==> src/rtl/clock_pkg.sv <==
`default_nettype none
// +----------------------------------------------------------------------+
// | Package  : clock_pkg                                                 |
// | Purpose  : Shared alarm state encoding and 24 h time limits for the  |
// |            digital clock alarm engine.                               |
// | Revision : 1.0 - initial release                                     |
// +----------------------------------------------------------------------+
package clock_pkg;

  typedef enum logic [1:0] {
    ST_IDLE    = 2'd0,
    ST_RINGING = 2'd1,
    ST_SNOOZED = 2'd2
  } alarm_state_t;

  localparam logic [7:0] MAX_HOUR = 8'd23;
  localparam logic [7:0] MAX_MIN  = 8'd59;
  localparam logic [7:0] MAX_SEC  = 8'd59;

  // True when h:m:s is a legal time of day.
  function automatic logic time_valid(input logic [7:0] h,
                                      input logic [7:0] m,
                                      input logic [7:0] s);
    return (h <= MAX_HOUR) && (m <= MAX_MIN) && (s <= MAX_SEC);
  endfunction

endpackage
`default_nettype wire

==> src/rtl/alarm_channel.sv <==
`default_nettype none
// +----------------------------------------------------------------------+
// | Module   : alarm_channel                                             |
// | Purpose  : One alarm channel: stored time/enable, ring/snooze/stop   |
// |            FSM, snooze counter, silence timer and ring timeout.      |
// |            ALARM_WEEKDAY_EN adds a weekday mask to the match.        |
// | Revision : 1.0 - initial release                                     |
// +----------------------------------------------------------------------+
module alarm_channel
  import clock_pkg::*;
#(
  parameter int SNOOZE_SEC   = 5,
  parameter int MAX_SNOOZE   = 3,
  parameter int RING_TIMEOUT = 60
) (
  input  logic       clk,
  input  logic       reset,
  input  logic       tick_1hz,
  input  logic [7:0] cur_hour,
  input  logic [7:0] cur_min,
  input  logic [7:0] cur_sec,
`ifdef ALARM_WEEKDAY_EN
  input  logic [2:0] cur_weekday,
  input  logic [6:0] wr_days,
`endif
  input  logic       wr_en,
  input  logic [7:0] wr_hour,
  input  logic [7:0] wr_min,
  input  logic [7:0] wr_sec,
  input  logic       wr_enable,
  input  logic       stop_hit,
  input  logic       snooze_hit,
  output logic       ringing,
  output logic       snoozed
);

  localparam logic [7:0] SNOOZE_LEN = 8'(SNOOZE_SEC);
  localparam logic [7:0] SNOOZE_LIM = 8'(MAX_SNOOZE);
  localparam logic [7:0] RING_LAST  = 8'(RING_TIMEOUT - 1);

  alarm_state_t state, state_nxt;
  logic [7:0]   alm_hour, alm_min, alm_sec;
  logic         alm_en;
  logic [7:0]   snooze_cnt, snooze_cnt_nxt;
  logic [7:0]   silence, silence_nxt;
  logic [7:0]   ring_timer, ring_timer_nxt;
  logic         day_ok;
  logic         match;
  logic         go_idle;

`ifdef ALARM_WEEKDAY_EN
  logic [6:0] alm_days;

  // Weekday gate: the selected mask bit must be set; weekday 7 never matches.
  always_comb begin
    day_ok = 1'b0;
    for (int d = 0; d < 7; d++) begin
      if (cur_weekday == 3'(d)) day_ok = alm_days[d];
    end
  end
`else
  assign day_ok = 1'b1;
`endif

  assign match = alm_en && tick_1hz && day_ok &&
                 (alm_hour == cur_hour) && (alm_min == cur_min) && (alm_sec == cur_sec);

  // Stored alarm configuration; only validated writes arrive on wr_en.
  always_ff @(posedge clk) begin
    if (reset) begin
      alm_hour <= '0;
      alm_min  <= '0;
      alm_sec  <= '0;
      alm_en   <= 1'b0;
`ifdef ALARM_WEEKDAY_EN
      alm_days <= '0;
`endif
    end else if (wr_en) begin
      alm_hour <= wr_hour;
      alm_min  <= wr_min;
      alm_sec  <= wr_sec;
      alm_en   <= wr_enable;
`ifdef ALARM_WEEKDAY_EN
      alm_days <= wr_days;
`endif
    end
  end

  // FSM state and counter registers.
  always_ff @(posedge clk) begin
    if (reset) begin
      state      <= ST_IDLE;
      snooze_cnt <= '0;
      silence    <= '0;
      ring_timer <= '0;
    end else begin
      state      <= state_nxt;
      snooze_cnt <= snooze_cnt_nxt;
      silence    <= silence_nxt;
      ring_timer <= ring_timer_nxt;
    end
  end

  // Next state: write > stop > snooze > timeout/silence expiry > match.
  // A RINGING/SNOOZED channel never looks at match, so a stop or snooze on
  // the matching tick cannot re-ring the channel in the same cycle.
  always_comb begin
    state_nxt      = state;
    snooze_cnt_nxt = snooze_cnt;
    silence_nxt    = silence;
    ring_timer_nxt = ring_timer;
    go_idle        = wr_en;
    if (!wr_en) begin
      case (state)
        ST_IDLE: begin
          if (match) begin
            state_nxt      = ST_RINGING;
            ring_timer_nxt = '0;
          end
        end
        ST_RINGING: begin
          if (stop_hit) begin
            go_idle = 1'b1;
          end else if (snooze_hit) begin
            if (snooze_cnt < SNOOZE_LIM) begin
              state_nxt      = ST_SNOOZED;
              snooze_cnt_nxt = snooze_cnt + 8'd1;
              silence_nxt    = SNOOZE_LEN;
            end else begin
              go_idle = 1'b1;
            end
          end else if (tick_1hz) begin
            if (ring_timer >= RING_LAST) go_idle = 1'b1;
            else ring_timer_nxt = ring_timer + 8'd1;
          end
        end
        ST_SNOOZED: begin
          if (stop_hit) begin
            go_idle = 1'b1;
          end else if (tick_1hz) begin
            if (silence <= 8'd1) begin
              state_nxt      = ST_RINGING;
              silence_nxt    = '0;
              ring_timer_nxt = '0;
            end else begin
              silence_nxt = silence - 8'd1;
            end
          end
        end
        default: go_idle = 1'b1;
      endcase
    end
    // Enable bit is kept on IDLE entry so the alarm recurs the next day.
    if (go_idle) begin
      state_nxt      = ST_IDLE;
      snooze_cnt_nxt = '0;
      silence_nxt    = '0;
      ring_timer_nxt = '0;
    end
  end

  assign ringing = (state == ST_RINGING);
  assign snoozed = (state == ST_SNOOZED);

endmodule
`default_nettype wire

==> src/rtl/multi_alarm_unit.sv <==
`default_nettype none
// +----------------------------------------------------------------------+
// | Module   : multi_alarm_unit                                          |
// | Purpose  : N-channel alarm engine: write validation, snooze/stop     |
// |            edge detection, lowest-index priority, merged buzzer.     |
// |            Optional ALARM_WEEKDAY_EN adds weekday mask matching.     |
// | Revision : 1.0 - initial release                                     |
// +----------------------------------------------------------------------+
module multi_alarm_unit
  import clock_pkg::*;
#(
  parameter int NUM_ALARMS   = 4,
  parameter int SNOOZE_SEC   = 5,
  parameter int MAX_SNOOZE   = 3,
  parameter int RING_TIMEOUT = 60,
  // Derived; leave at default.
  parameter int IDX_W        = (NUM_ALARMS > 1) ? $clog2(NUM_ALARMS) : 1
) (
  input  logic                  clk,
  input  logic                  reset,
  input  logic                  tick_1hz,
  input  logic [7:0]            current_24_hour,
  input  logic [7:0]            current_24_min,
  input  logic [7:0]            current_24_sec,
`ifdef ALARM_WEEKDAY_EN
  input  logic [2:0]            current_weekday,
  input  logic [6:0]            alarm_input_days,
`endif
  input  logic                  set_alarm,
  input  logic [IDX_W-1:0]      alarm_sel,
  input  logic [7:0]            alarm_input_hour,
  input  logic [7:0]            alarm_input_min,
  input  logic [7:0]            alarm_input_sec,
  input  logic                  alarm_enable_in,
  input  logic                  snooze_alarm,
  input  logic                  stop_alarm,
  output logic                  alarm_buzzer,
  output logic [IDX_W-1:0]      active_alarm,
  output logic [NUM_ALARMS-1:0] alarm_pending,
  output logic                  set_error
);

  logic                  snooze_q, stop_q;
  logic                  snooze_edge, stop_edge;
  logic                  sel_ok, write_ok;
  logic [NUM_ALARMS-1:0] ringing_v, snoozed_v;
  logic [NUM_ALARMS-1:0] wr_en_v, stop_hit_v, snooze_hit_v;
  logic                  any_ring, any_snz;
  logic [IDX_W-1:0]      ring_idx, snz_idx;

  // Previous levels of snooze/stop so a held button acts only once.
  always_ff @(posedge clk) begin
    if (reset) begin
      snooze_q <= 1'b0;
      stop_q   <= 1'b0;
    end else begin
      snooze_q <= snooze_alarm;
      stop_q   <= stop_alarm;
    end
  end

  assign snooze_edge = snooze_alarm & ~snooze_q;
  assign stop_edge   = stop_alarm & ~stop_q;

  assign sel_ok   = 32'(alarm_sel) < 32'(NUM_ALARMS);
  assign write_ok = set_alarm && sel_ok &&
                    time_valid(alarm_input_hour, alarm_input_min, alarm_input_sec);

  // One-cycle error pulse for a rejected write.
  always_ff @(posedge clk) begin
    if (reset) set_error <= 1'b0;
    else       set_error <= set_alarm && !write_ok;
  end

  // Lowest-index RINGING and lowest-index SNOOZED channel.
  always_comb begin
    any_ring = 1'b0;
    any_snz  = 1'b0;
    ring_idx = '0;
    snz_idx  = '0;
    for (int i = NUM_ALARMS - 1; i >= 0; i--) begin
      if (ringing_v[i]) begin
        any_ring = 1'b1;
        ring_idx = IDX_W'(i);
      end
      if (snoozed_v[i]) begin
        any_snz = 1'b1;
        snz_idx = IDX_W'(i);
      end
    end
  end

  for (genvar i = 0; i < NUM_ALARMS; i++) begin : g_ch
    // Stop goes to the active ringer, else to the lowest snoozed channel;
    // snooze only ever goes to the active ringer.
    assign wr_en_v[i]      = write_ok && (alarm_sel == IDX_W'(i));
    assign stop_hit_v[i]   = stop_edge &&
                             (any_ring ? (ring_idx == IDX_W'(i))
                                       : (any_snz && (snz_idx == IDX_W'(i))));
    assign snooze_hit_v[i] = snooze_edge && any_ring && (ring_idx == IDX_W'(i));

    alarm_channel #(
      .SNOOZE_SEC   (SNOOZE_SEC),
      .MAX_SNOOZE   (MAX_SNOOZE),
      .RING_TIMEOUT (RING_TIMEOUT)
    ) u_ch (
      .clk         (clk),
      .reset       (reset),
      .tick_1hz    (tick_1hz),
      .cur_hour    (current_24_hour),
      .cur_min     (current_24_min),
      .cur_sec     (current_24_sec),
`ifdef ALARM_WEEKDAY_EN
      .cur_weekday (current_weekday),
      .wr_days     (alarm_input_days),
`endif
      .wr_en       (wr_en_v[i]),
      .wr_hour     (alarm_input_hour),
      .wr_min      (alarm_input_min),
      .wr_sec      (alarm_input_sec),
      .wr_enable   (alarm_enable_in),
      .stop_hit    (stop_hit_v[i]),
      .snooze_hit  (snooze_hit_v[i]),
      .ringing     (ringing_v[i]),
      .snoozed     (snoozed_v[i])
    );
  end

  // Outputs decode channel state flops directly: one cycle after the event.
  assign alarm_buzzer  = any_ring;
  assign active_alarm  = ring_idx;
  assign alarm_pending = ringing_v | snoozed_v;

endmodule
`default_nettype wire

==> config.mk <==
export PLATFORM = asap7
export DESIGN_NAME = multi_alarm_unit
export DESIGN_NICKNAME = d
export VERILOG_FILES = /design/src/rtl/clock_pkg.sv /design/src/rtl/alarm_channel.sv /design/src/rtl/multi_alarm_unit.sv
export SDC_FILE = /design/constraint.sdc
export NUM_CORES = 1
export LEC_CHECK = 0
export BUFFER_PORTS_ARGS = -buffer_cell BUFx2_ASAP7_75t_R
export CAP_MARGIN = 20
export CELL_PAD_IN_SITES_DETAIL_PLACEMENT = 1
export CELL_PAD_IN_SITES_GLOBAL_PLACEMENT = 1
export CORE_ASPECT_RATIO = 0.75
export CORE_MARGIN = 1.2
export CORE_UTILIZATION = 30
export CORNER = BC
export DETAILED_ROUTE_END_ITERATION = 12
export PLACE_DENSITY = 0.52
export SLEW_MARGIN = 0
export SYNTH_ARGS = -nofsm -noshare
export SYNTH_HDL_FRONTEND = slang
export SYNTH_HIERARCHICAL = 1
export SYNTH_MINIMUM_KEEP_SIZE = 0
export SYNTH_SLANG_ARGS = --single-unit
==> constraint.sdc <==
# times in ps, capacitances in fF
create_clock -name clk -period 570 [get_ports clk]
set_input_delay 0 -clock clk [delete_from_list [all_inputs] [get_ports clk]]
set_output_delay 0 -clock clk [all_outputs]
set_load 2 [all_outputs]
==> results.sh, run 1 <==
export IMPL_path_class="flop to flop"
export IMPL_ys_types=45
export IMPL_placed_area_sq_um=165
export IMPL_vias=11100
export IMPL_hold_viol=0
export IMPL_ctsResizeCount=0
export IMPL_cts_hold_buffers=128
export IMPL_fin_nets=1384
export IMPL_finalWeightedCongestion=0.554
export IMPL_p_per_area_mw_per_mm2=5920
export IMPL_via_per_inst=7.30
export IMPL_rsz0062_at_grt="no"
export IMPL_fin_area_sq_um=179
export IMPL_cp_required_ps=623
export IMPL_cts_max_path_buffers=3
export IMPL_yosys_area_top_type="DFFHQNx1"
export IMPL_synthArstFlopShare_pct=0
export IMPL_maxCapViolations=0
export IMPL_seq_area_frac_synth_pct=37.8
export IMPL_postCtsSetupBuffers=0
export IMPL_drc_errors=0
export IMPL_tightest_slew_ps=217
export IMPL_tns_ps=0
export IMPL_diodes=0
export IMPL_ios=65
export IMPL_cts_clk_slew_worst_paths_ps=15
export IMPL_cp_end_kind="flop"
export IMPL_yosys_top_cells_area="DFFHQNx1 (38%), OA211x2 (8.0%), NAND2x1 (7.9%)"
export IMPL_yosys_cell_count_top_type="DFFHQNx1"
export IMPL_ant_nets=0
export IMPL_grt_max_degree=53
export IMPL_max_freq_ghz=2.56
export IMPL_synth_top_flop_cell="DFFHQNx1"
export IMPL_synth_seq_cells=207
export IMPL_htree_levels=1
export IMPL_yosys_top_cells_count="DFFHQNx1 (207), NAND2x1 (144), OA211x2 (110)"
export IMPL_root_buffer="BUFx8"
export IMPL_clock_latency_ps=64
export IMPL_drt_iter0_drc=249
export IMPL_dp_hpwl_um=2740
export IMPL_cp_max_fo=18
export IMPL_post_route_period_util_pct=68.6
export IMPL_setup_viol_count_final=0
export IMPL_max_slew_margin_pct=32.3
export IMPL_period_minus_slack_ps=391
export IMPL_coreArea_sq_um=524
export IMPL_grt_use_total_pct=7.19
export IMPL_row_count=73
export IMPL_min_path_type="primary input to flop"
export IMPL_p_leak_nw=122
export IMPL_die_h_um=22.4
export IMPL_area_delta_synth_final_pct=12.3
export IMPL_avgSynthCellArea_sq_um=0.136
export IMPL_cts_inserted_buffers=13
export IMPL_syn_nets=1228
export IMPL_netlist_instances=1171
export IMPL_cts_sinks=207
export IMPL_dr_pass1_iters=4
export IMPL_grt_pass1_vias=10400
export IMPL_drt_wl_total_um=3950
export IMPL_status="complete, no violations"
export IMPL_io_buffer_count=64
export IMPL_arrival_ps=444
export IMPL_fin_skew_ps=6.72
export IMPL_drive_gt1_share_pct=43.9
export IMPL_synth_top_cell_area_share_pct=37.8
export IMPL_setup_worst_path_start_class="flop"
export IMPL_tritoncts="built"
export IMPL_worst_ir_drop_vdd_mv=2.32
export IMPL_yosys_warnings=36
export IMPL_dieArea_sq_um=649
export IMPL_grt_overflow=0
export IMPL_syn_area_sq_um=160
export IMPL_wl_per_cell_um=2.61
export IMPL_grt_pass1_wl_um=5920
export IMPL_start_util_pct=30.5
export IMPL_fp_dieW_um=29.0
export IMPL_drv_slew=0
layout by cell type, fill, tap and decap left out, types with 19 or more instances in the layout:
master,instances
NOR2x1,67
OR3x1,30
DFFHQNx1,207
AND2x2,35
AND3x1,47
BUFx2,195
NAND2x1,144
AOI21x1,28
INVx1,69
XNOR2x2,44
OR2x2,19
AND4x1,33
XOR2x2,51
AO21x1,46
OA21x2,67
OR4x1,26
OA211x2,110
sequential cells by signal (all words and copies together) (netlist names):
| register | flops |
|---|---|
| g_ch.u_ch/alm_en | 4 |
| g_ch.u_ch/alm_hour | 32 |
| g_ch.u_ch/alm_min | 32 |
| g_ch.u_ch/alm_sec | 32 |
| g_ch.u_ch/ring_timer | 32 |
| g_ch.u_ch/silence | 32 |
| g_ch.u_ch/snooze_cnt | 32 |
| g_ch.u_ch/state | 8 |
| set_error | 1 |
| snooze_q | 1 |
| stop_q | 1 |
cell type report:
type / count / area (sq um)
Fill cell: 2921 / 344
Multi-Input combinational cell: 831 / 90.7
Inverter: 79 / 3.78
Clock buffer: 19 / 4.74
Sequential cell: 207 / 60.4
Clock inverter: 1 / 0.0729
Tap cell: 183 / 5.34
Timing Repair Buffer: 195 / 14.2
logic make-up (layout without fill, tap and decap cells):
family,count (synthesis),in the layout,synth area share [%]
and+or+nand+nor,450,450,26.7
AOI/OAI and AO/OA,280,280,20.0
DFF,207,207,37.8
buffers and inverters,133,294,5.30
xor gates and xnor gates,100,100,10.1
adders and majority gates,1,1,0.0822
where the power goes:
part           internal [mW]  leakage (nW)  switching (mW)
sequential             0.547          34.2        0.000565
combinational         0.0405          83.7          0.0402
clock                  0.231          4.67           0.202
total                  0.819           122           0.242
worst paths after layout:
kind / slack (ps) / depth (start not counted) / start / endpoint
max reg2reg: 179 / 11 / g_ch[3].u_ch/state[0]$_SDFFE_PP0P_ / g_ch[3].u_ch/ring_timer[4]$_SDFFE_PP0P_
min: 2 / 5 / alarm_input_sec[2] / g_ch[1].u_ch/alm_sec[2]$_SDFFE_PP0P_
min reg2reg: 36 / 1 / g_ch[1].u_ch/silence[7]$_SDFFE_PP0P_ / g_ch[1].u_ch/silence[7]$_SDFFE_PP0P_
max: 179 / 11 / g_ch[3].u_ch/state[0]$_SDFFE_PP0P_ / g_ch[3].u_ch/ring_timer[4]$_SDFFE_PP0P_
layer usage:
layer / global-route usage [%] / vias up / wire length [um]
M2: 18.9 / 6271 / 1910
M6: 0 / 0 / 0
M3: 13.6 / 321 / 1770
M5: 1.12 / 0 / 85
M7: 0 / - / 0
M4: 1.48 / 72 / 182
M1: - / 4394 / -
critical path, stage by stage (launching register included):
cell and delay [ps]:
DFFHQNx1 51, INVx1 28, NAND2x1 21, INVx1 53, NOR3x1 30, AND5x1 26
OA211x2 28, OA211x2 25, OR4x1 42, NOR2x1 21, AND5x1 32, OA21x2 16
metrics by stage:
stage / hold WS (ps) / std cells / utilization (%) / total power, mW / setup WS [ps]
2_1_floorplan: 2.95 / 1171 / - / 0.606 / 219
3_3_place_gp: 25.0 / 1365 / 31.5 / 0.633 / 183
3_5_place_dp: 24.7 / 1365 / 31.5 / 0.632 / 177
4_1_cts: 0.0248 / 1513 / 34.2 / 1.07 / 182
5_1_grt: 0.600 / 1515 / 34.2 / 1.09 / 167
6_report: 1.80 / 1515 / 34.2 / 1.06 / 179
Note: power is estimated with default switching activity, not from simulation.
==> run 2: changes to the inputs <==
clock period = 360 ps   (was 570 ps; I/O delays follow)
==> results.sh, run 2 (synthesis gave the netlist of run 1 again) <==
export IMPL_status="complete, no violations"
export IMPL_pre_cts_slack_ps=25.2
export IMPL_vias=11200
export IMPL_r2r_start="g_ch[3].u_ch/state[0]$_SDFFE_PP0P_"
export IMPL_dr_pass1_iters=3
export IMPL_fp_dieW_um=29.0
export IMPL_area_delta_synth_final_pct=13.5
export IMPL_die_h_um=22.4
export IMPL_layout_cells_non_filler=1533
export IMPL_finalWeightedCongestion=0.555
export IMPL_min_delay_start="alarm_input_hour[5]"
export IMPL_grt_overflow=0
export IMPL_drt_wl_total_um=4000
export IMPL_cpPeakStageDelay_ps=42
export IMPL_maxCapViolations=0
export IMPL_r2r_slack_ps=21
export IMPL_drive_gt1_share_pct=44.7
export IMPL_fin_skew_ps=6.07
export IMPL_tightest_slew_ps=159
export IMPL_fillerInstances=2924
export IMPL_place_inst=1382
export IMPL_finalWorstSetupSlack_ps=20.7
export IMPL_critPathBufInv=2
export IMPL_dieArea_sq_um=649
export IMPL_grt_pass1_vias=10600
export IMPL_tritoncts="built"
export IMPL_hold_viol=0
export IMPL_root_buffer="BUFx8"
export IMPL_min_path_type="primary input to flop"
export IMPL_start_util_pct=30.5
export IMPL_drv_slew=0
export IMPL_final_seq_area_sq_um=60.4
export IMPL_arrival_ps=392
export IMPL_slowest_stage="OR4x1"
export IMPL_drt_iter0_drc=198
export IMPL_setup_viol_count_final=0
export IMPL_max_slew_margin_pct=50.3
export IMPL_p_per_area_mw_per_mm2=9410
export IMPL_setup_worst_path_start_class="flop"
export IMPL_htree_levels=1
export IMPL_ios=65
export IMPL_cp_required_ps=413
export IMPL_grt_use_total_pct=7.34
export IMPL_worst_ir_drop_vdd_mv=4.42
export IMPL_critPathTopFamily="simple AND/OR/NAND/NOR gates"
export IMPL_layout_commonest_cell="DFFHQNx1"
export IMPL_post_route_period_util_pct=94.3
export IMPL_cp_max_fo=8
export IMPL_cts_sinks=207
export IMPL_grt_max_degree=51
export IMPL_drc_errors=0
export IMPL_path_class="flop to flop"
export IMPL_rsz0062_at_grt="no"
export IMPL_cp_end_kind="flop"
export IMPL_cts_clk_slew_worst_paths_ps=16
export IMPL_final_cell_mix="DFFHQNx1 (207), BUFx2 (195), NAND2x1 (144)"
export IMPL_multi_input_area_sq_um=90.7
export IMPL_crit_chain="INVx1 -> NAND2x1 -> INVx1 -> NOR3x1 -> AND5x1 -> OA211x2 -> OA211x2 -> OR4x1 -> NOR2x1 -> AND5x1 -> OA21x2"
export IMPL_period_minus_slack_ps=339
export IMPL_cts_inserted_buffers=13
export IMPL_wl_per_cell_um=2.61
export IMPL_row_count=73
export IMPL_r2r_cells=11
export IMPL_finalHoldWorstSlack_ps=2.54
export IMPL_cts_max_path_buffers=3
export IMPL_via_per_inst=7.32
export IMPL_total_power_mw=1.70
export IMPL_whs_path_depth=5
export IMPL_fin_nets=1402
export IMPL_max_freq_ghz=2.95
export IMPL_clock_latency_ps=63
export IMPL_dp_hpwl_um=2800
export IMPL_rr_endpoint="g_ch[3].u_ch/ring_timer[2]$_SDFFE_PP0P_"
export IMPL_io_buffer_count=64
export IMPL_grt_pass1_wl_um=6040
export IMPL_p_leak_nw=125
export IMPL_holdPathEnd="g_ch[0].u_ch/alm_hour[5]$_SDFFE_PP0P_"
export IMPL_ant_nets=0
export IMPL_diodes=0
export IMPL_tns_ps=0
export IMPL_coreArea_sq_um=524
-- run 2: changes by cell type in the layout (fill, tap and decap cells not counted), sizes merged --
cell and change:
BUF +19, INV -1
-- run 2: how the worst max path moves through the flow --
| stage | to | cells past startpoint | from | slack, ps |
|---|---|---|---|---|
| finish | g_ch[3].u_ch/ring_timer[2]$_SDFFE_PP0P_ | 11 | g_ch[3].u_ch/state[0]$_SDFFE_PP0P_ | 21 |
| global route | g_ch[3].u_ch/ring_timer[2]$_SDFFE_PP0P_ | 11 | g_ch[3].u_ch/state[0]$_SDFFE_PP0P_ | 12 |
| CTS | g_ch[3].u_ch/ring_timer[2]$_SDFFE_PP0P_ | 11 | g_ch[3].u_ch/state[0]$_SDFFE_PP0P_ | 27 |
| detailed placement | g_ch[3].u_ch/ring_timer[4]$_SDFFE_PP0P_ | 11 | g_ch[3].u_ch/state[0]$_SDFFE_PP0P_ | 25 |
| global placement | g_ch[3].u_ch/ring_timer[4]$_SDFFE_PP0P_ | 11 | g_ch[3].u_ch/state[0]$_SDFFE_PP0P_ | 28 |
| floorplan | g_ch[3].u_ch/ring_timer[6]$_SDFFE_PP0P_ | 14 | g_ch[3].u_ch/state[0]$_SDFFE_PP0P_ | 9 |
-- run 2: stage by stage --
step | utilization (%) | cell area (sq um)
2_1_floorplan | - | 160
3_3_place_gp | 31.8 | 167
3_5_place_dp | 31.8 | 167
4_1_cts | 34.6 | 181
5_1_grt | 34.6 | 181
6_report | 34.6 | 181
-- run 2: power by group --
group | switching (mW) | total, mW | internal [mW]
Sequential | 0.000879 | 0.868 | 0.867
Clock | 0.319 | 0.704 | 0.385
Combinational | 0.0648 | 0.131 | 0.0661
-- run 2: layout make-up --
cell class | instances | area share, %
timing repair buffer | 213 | 8.75
inverter | 79 | 2.09
clock buffer | 20 | 2.77
tap | 183 | 2.95
sequential | 207 | 33.3
multi-input combinational | 831 | 50.1
-- run 2: routing by layer --
layer	up-vias	track usage [%]	wire length (um)	part of all wire [%]
M1	4428	-	-	-
M2	6423	19.9	1950	49
M3	301	13.3	1770	44
M4	65	1.22	168	4.2
M5	0	1.39	110	2.7
M6	0	0	0	0
M7	-	0	0	0
-- run 2: worst min-delay path, cell delays in order --
cell and delay [ps]:
BUFx2 10, BUFx2 12, BUFx2 14, BUFx2 16, OA211x2 22
-- run 2: repair_timing --
action / CTS / global route
endpoints found under the hold margin: 104 / 0
setup buffers: 0 / 0
hold buffers: 131 / 0
endpoints found under the setup margin: 0 / 0
resized for setup: 0 / 0
==> run 3: changes to the inputs <==
--- a/config.mk
+++ b/config.mk
@@ -16,8 +16,7 @@
 export DETAILED_ROUTE_END_ITERATION = 12
 export PLACE_DENSITY = 0.52
+export SETUP_SLACK_MARGIN = 15.0
 export SLEW_MARGIN = 0
 export SYNTH_ARGS = -nofsm -noshare
 export SYNTH_HDL_FRONTEND = slang
-export SYNTH_HIERARCHICAL = 1
-export SYNTH_MINIMUM_KEEP_SIZE = 0
 export SYNTH_SLANG_ARGS = --single-unit
==> constraint.sdc (replaced) <==
# times in ps, capacitances in fF
create_clock -name clk -period 360 [get_ports clk]
set_input_delay 0 -clock clk [delete_from_list [all_inputs] [get_ports clk]]
set_output_delay 0 -clock clk [all_outputs]
set_load 10 [all_outputs]
==> results.sh, run 3 <==
export IMPL_syn_nets=1138
export IMPL_layout_commonest_cell="DFFHQNx1"
export IMPL_cts_sinks=207
export IMPL_grt_max_degree=79
export IMPL_synth_compound_area_share_pct=20.4
export IMPL_wl_m3_um=1520
export IMPL_arrival_ps=350
export IMPL_synth_comb_area_leader="simple AND/OR/NAND/NOR gates"
export IMPL_cts_max_path_buffers=3
export IMPL_crit_end="g_ch[3].u_ch.silence[6]$_SDFFE_PP0P_"
export IMPL_max_freq_ghz=3.36
export IMPL_netlist_instances=1081
export IMPL_finalWeightedCongestion=0.552
export IMPL_synth_top_cell_area_share_pct=40.1
export IMPL_rsz0062_at_grt="no"
export IMPL_synth_adder_area_share_pct=0
export IMPL_finalHoldWorstSlack_ps=4.12
export IMPL_avgSynthCellArea_sq_um=0.139
export IMPL_seqPwrFrac_pct=49.4
export IMPL_max_slew_margin_pct=63.4
export IMPL_tightest_slew_ps=117
export IMPL_drv_slew=0
export IMPL_cp_startpoint="g_ch[0].u_ch.state[0]$_SDFFE_PP0P_"
export IMPL_cts_inserted_buffers=14
export IMPL_ant_nets=0
export IMPL_power_frac_comb_pct=7.8
export IMPL_switching_share_pct=23.9
export IMPL_yosys_cell_count_top_type="DFFHQNx1"
export IMPL_synth_top_flop_cell="DFFHQNx1"
export IMPL_dieArea_sq_um=617
export IMPL_die_h_um=21.8
export IMPL_whs_path_depth=5
export IMPL_wl_m4_um=244
export IMPL_r2r_slack_ps=62
export IMPL_row_count=71
export IMPL_fin_skew_ps=5.58
export IMPL_path_class="flop to flop"
export IMPL_yosys_area_top_type="DFFHQNx1"
export IMPL_min_path_type="primary input to flop"
export IMPL_yosys_top_cells_count="DFFHQNx1 (207), NAND2x1 (121), OA211x2 (96)"
export IMPL_dr_pass1_iters=4
export IMPL_diodes=0
export IMPL_start_util_pct=30.5
export IMPL_yosys_area_share_simple_pct=25.6
export IMPL_drt_wl_total_um=3690
export IMPL_hold_viol=0
export IMPL_r2r_start="g_ch[0].u_ch.state[0]$_SDFFE_PP0P_"
export IMPL_fin_nets=1289
export IMPL_io_buffer_count=64
export IMPL_grt_use_total_pct=7.02
export IMPL_drive_gt1_share_pct=42.9
export IMPL_fp_dieW_um=28.3
export IMPL_vias=10500
export IMPL_dp_hpwl_um=2630
export IMPL_worst_ir_drop_vdd_mv=3.08
export IMPL_drt_m2_wl_um=1840
export IMPL_root_buffer="BUFx8"
export IMPL_clock_latency_ps=64
export IMPL_status="complete, no violations"
export IMPL_maxCapViolations=0
export IMPL_yosys_warnings=1
export IMPL_synthArstFlopShare_pct=0
export IMPL_post_route_period_util_pct=82.7
export IMPL_syn_area_sq_um=151
export IMPL_p_leak_nw=114
export IMPL_ctsResizeCount=0
export IMPL_synth_seq_cells=207
export IMPL_via_per_inst=7.42
export IMPL_cts_clk_slew_worst_paths_ps=13
export IMPL_setup_worst_path_start_class="flop"
export IMPL_p_clk_share_pct=42.8
export IMPL_period_minus_slack_ps=298
export IMPL_r2r_cells=7
export IMPL_rr_endpoint="g_ch[3].u_ch.silence[6]$_SDFFE_PP0P_"
export IMPL_htree_levels=1
export IMPL_grt_overflow=0
export IMPL_drt_iter0_drc=194
export IMPL_area_delta_synth_final_pct=13.8
export IMPL_yosys_top_cells_area="DFFHQNx1 (40%), OA211x2 (7.4%), NAND2x1 (7.0%)"
export IMPL_tns_ps=0
export IMPL_p_int_mw=1.34
export IMPL_drc_errors=0
export IMPL_grt_pass1_wl_um=5500
export IMPL_tritoncts="built"
export IMPL_final_cell_mix="DFFHQNx1 (207), BUFx2 (175), NAND2x1 (121)"
export IMPL_cp_required_ps=413
export IMPL_coreArea_sq_um=495
export IMPL_wl_per_cell_um=2.60
export IMPL_setup_viol_count_final=0
export IMPL_power_switching_mw=0.420
export IMPL_cp_end_kind="flop"
export IMPL_ios=65
export IMPL_ys_types=41
export IMPL_p_per_area_mw_per_mm2=10300
export IMPL_synth_xor_area_share_pct=10.2
export IMPL_grt_pass1_vias=9403
export IMPL_seq_area_frac_synth_pct=40.1
export IMPL_cp_max_fo=18
-- run 3: changes by cell type in the layout (fill, tap and decap cells not counted), sizes merged, moves of 13 or more --
cell   delta
XNOR2    -15
BUF      -34
OA21     -13
OR4      -14
INV      -24
NAND2    -23
OA211    -14
-- run 3: cell families (layout without fill, tap and decap cells) --
| kind of cell | count (synthesis) | in the layout |
|---|---|---|
| AND/OR/NAND/NOR | 416 | 416 |
| AO/OA/AOI/OAI | 266 | 266 |
| flip-flops | 207 | 207 |
| buffers and inverters | 96 | 255 |
| XOR/XNOR | 96 | 96 |
-- run 3: per-layer routing --
metal / share of wire [%] / up-vias / track usage (%)
M1: - / 4118 / -
M5: 2.3 / 0 / 1.25
M6: 0 / 0 / 0
M4: 6.6 / 68 / 1.84
M2: 50 / 5969 / 19.6
M7: 0 / - / 0
M3: 41 / 364 / 11.8
-- run 3: critical path: stages (launching register included) --
cell      delay [ps]
DFFHQNx1          65
XOR2x2            38
AOI221x1          19
AO32x1            32
AOI21x1           27
AND3x1            58
AND3x1            26
AO32x1            17
-- run 3: final cells by class --
type	count	area [sq um]
fill	2738	323
clock buffer	19	5.07
inverter	51	2.25
sequential	207	60.4
multi-input combinational	778	84.6
clock inverter	5	0.729
tap	178	5.19
timing repair buffer	180	13.3
-- run 3: how the worst min path moves through the flow --
| stage | startpoint | end | slack, ps |
|---|---|---|---|
| 3_5_place_dp | snooze_alarm | snooze_q$_SDFF_PP0_ | 18 |
| 6_report | alarm_input_sec[4] | g_ch[3].u_ch.alm_sec[4]$_SDFFE_PP0P_ | 4 |
| 5_1_grt | alarm_input_sec[4] | g_ch[3].u_ch.alm_sec[4]$_SDFFE_PP0P_ | 0.5 |
| 4_1_cts | alarm_input_sec[4] | g_ch[3].u_ch.alm_sec[4]$_SDFFE_PP0P_ | 0.1 |
| 2_1_floorplan | snooze_alarm | snooze_q$_SDFF_PP0_ | 3 |
| 3_3_place_gp | snooze_alarm | snooze_q$_SDFF_PP0_ | 18 |
-- run 3: power groups by stage --
stage | clock [mW] | combinational, mW | sequential, mW
detailed placement | 0 | 0.116 | 0.898
finish | 0.752 | 0.137 | 0.870
floorplan | 0 | 0.0766 | 0.898
CTS | 0.767 | 0.138 | 0.870
global route | 0.792 | 0.143 | 0.867
global placement | 0 | 0.116 | 0.898
-- run 3: what timing repair did --
item	in CTS	in global routing
setup buffers	0	0
setup endpoints to repair	0	0
hold buffers	109	0
endpoints found under the hold margin	85	0
-- run 3: metrics by stage --
step | power [mW] | util, % | cell area, sq um | worst slack (ps) | std cells
final | 1.76 | 34.7 | 172 | 62.3 | 1418
after global routing | 1.80 | 34.7 | 172 | 47.4 | 1418
after CTS | 1.77 | 34.7 | 172 | 62.4 | 1418
after detailed placement | 1.01 | 31.9 | 158 | 58.4 | 1285
after global placement | 1.01 | 31.9 | 158 | 60.2 | 1285
after floorplan | 0.975 | - | 151 | 89.2 | 1081
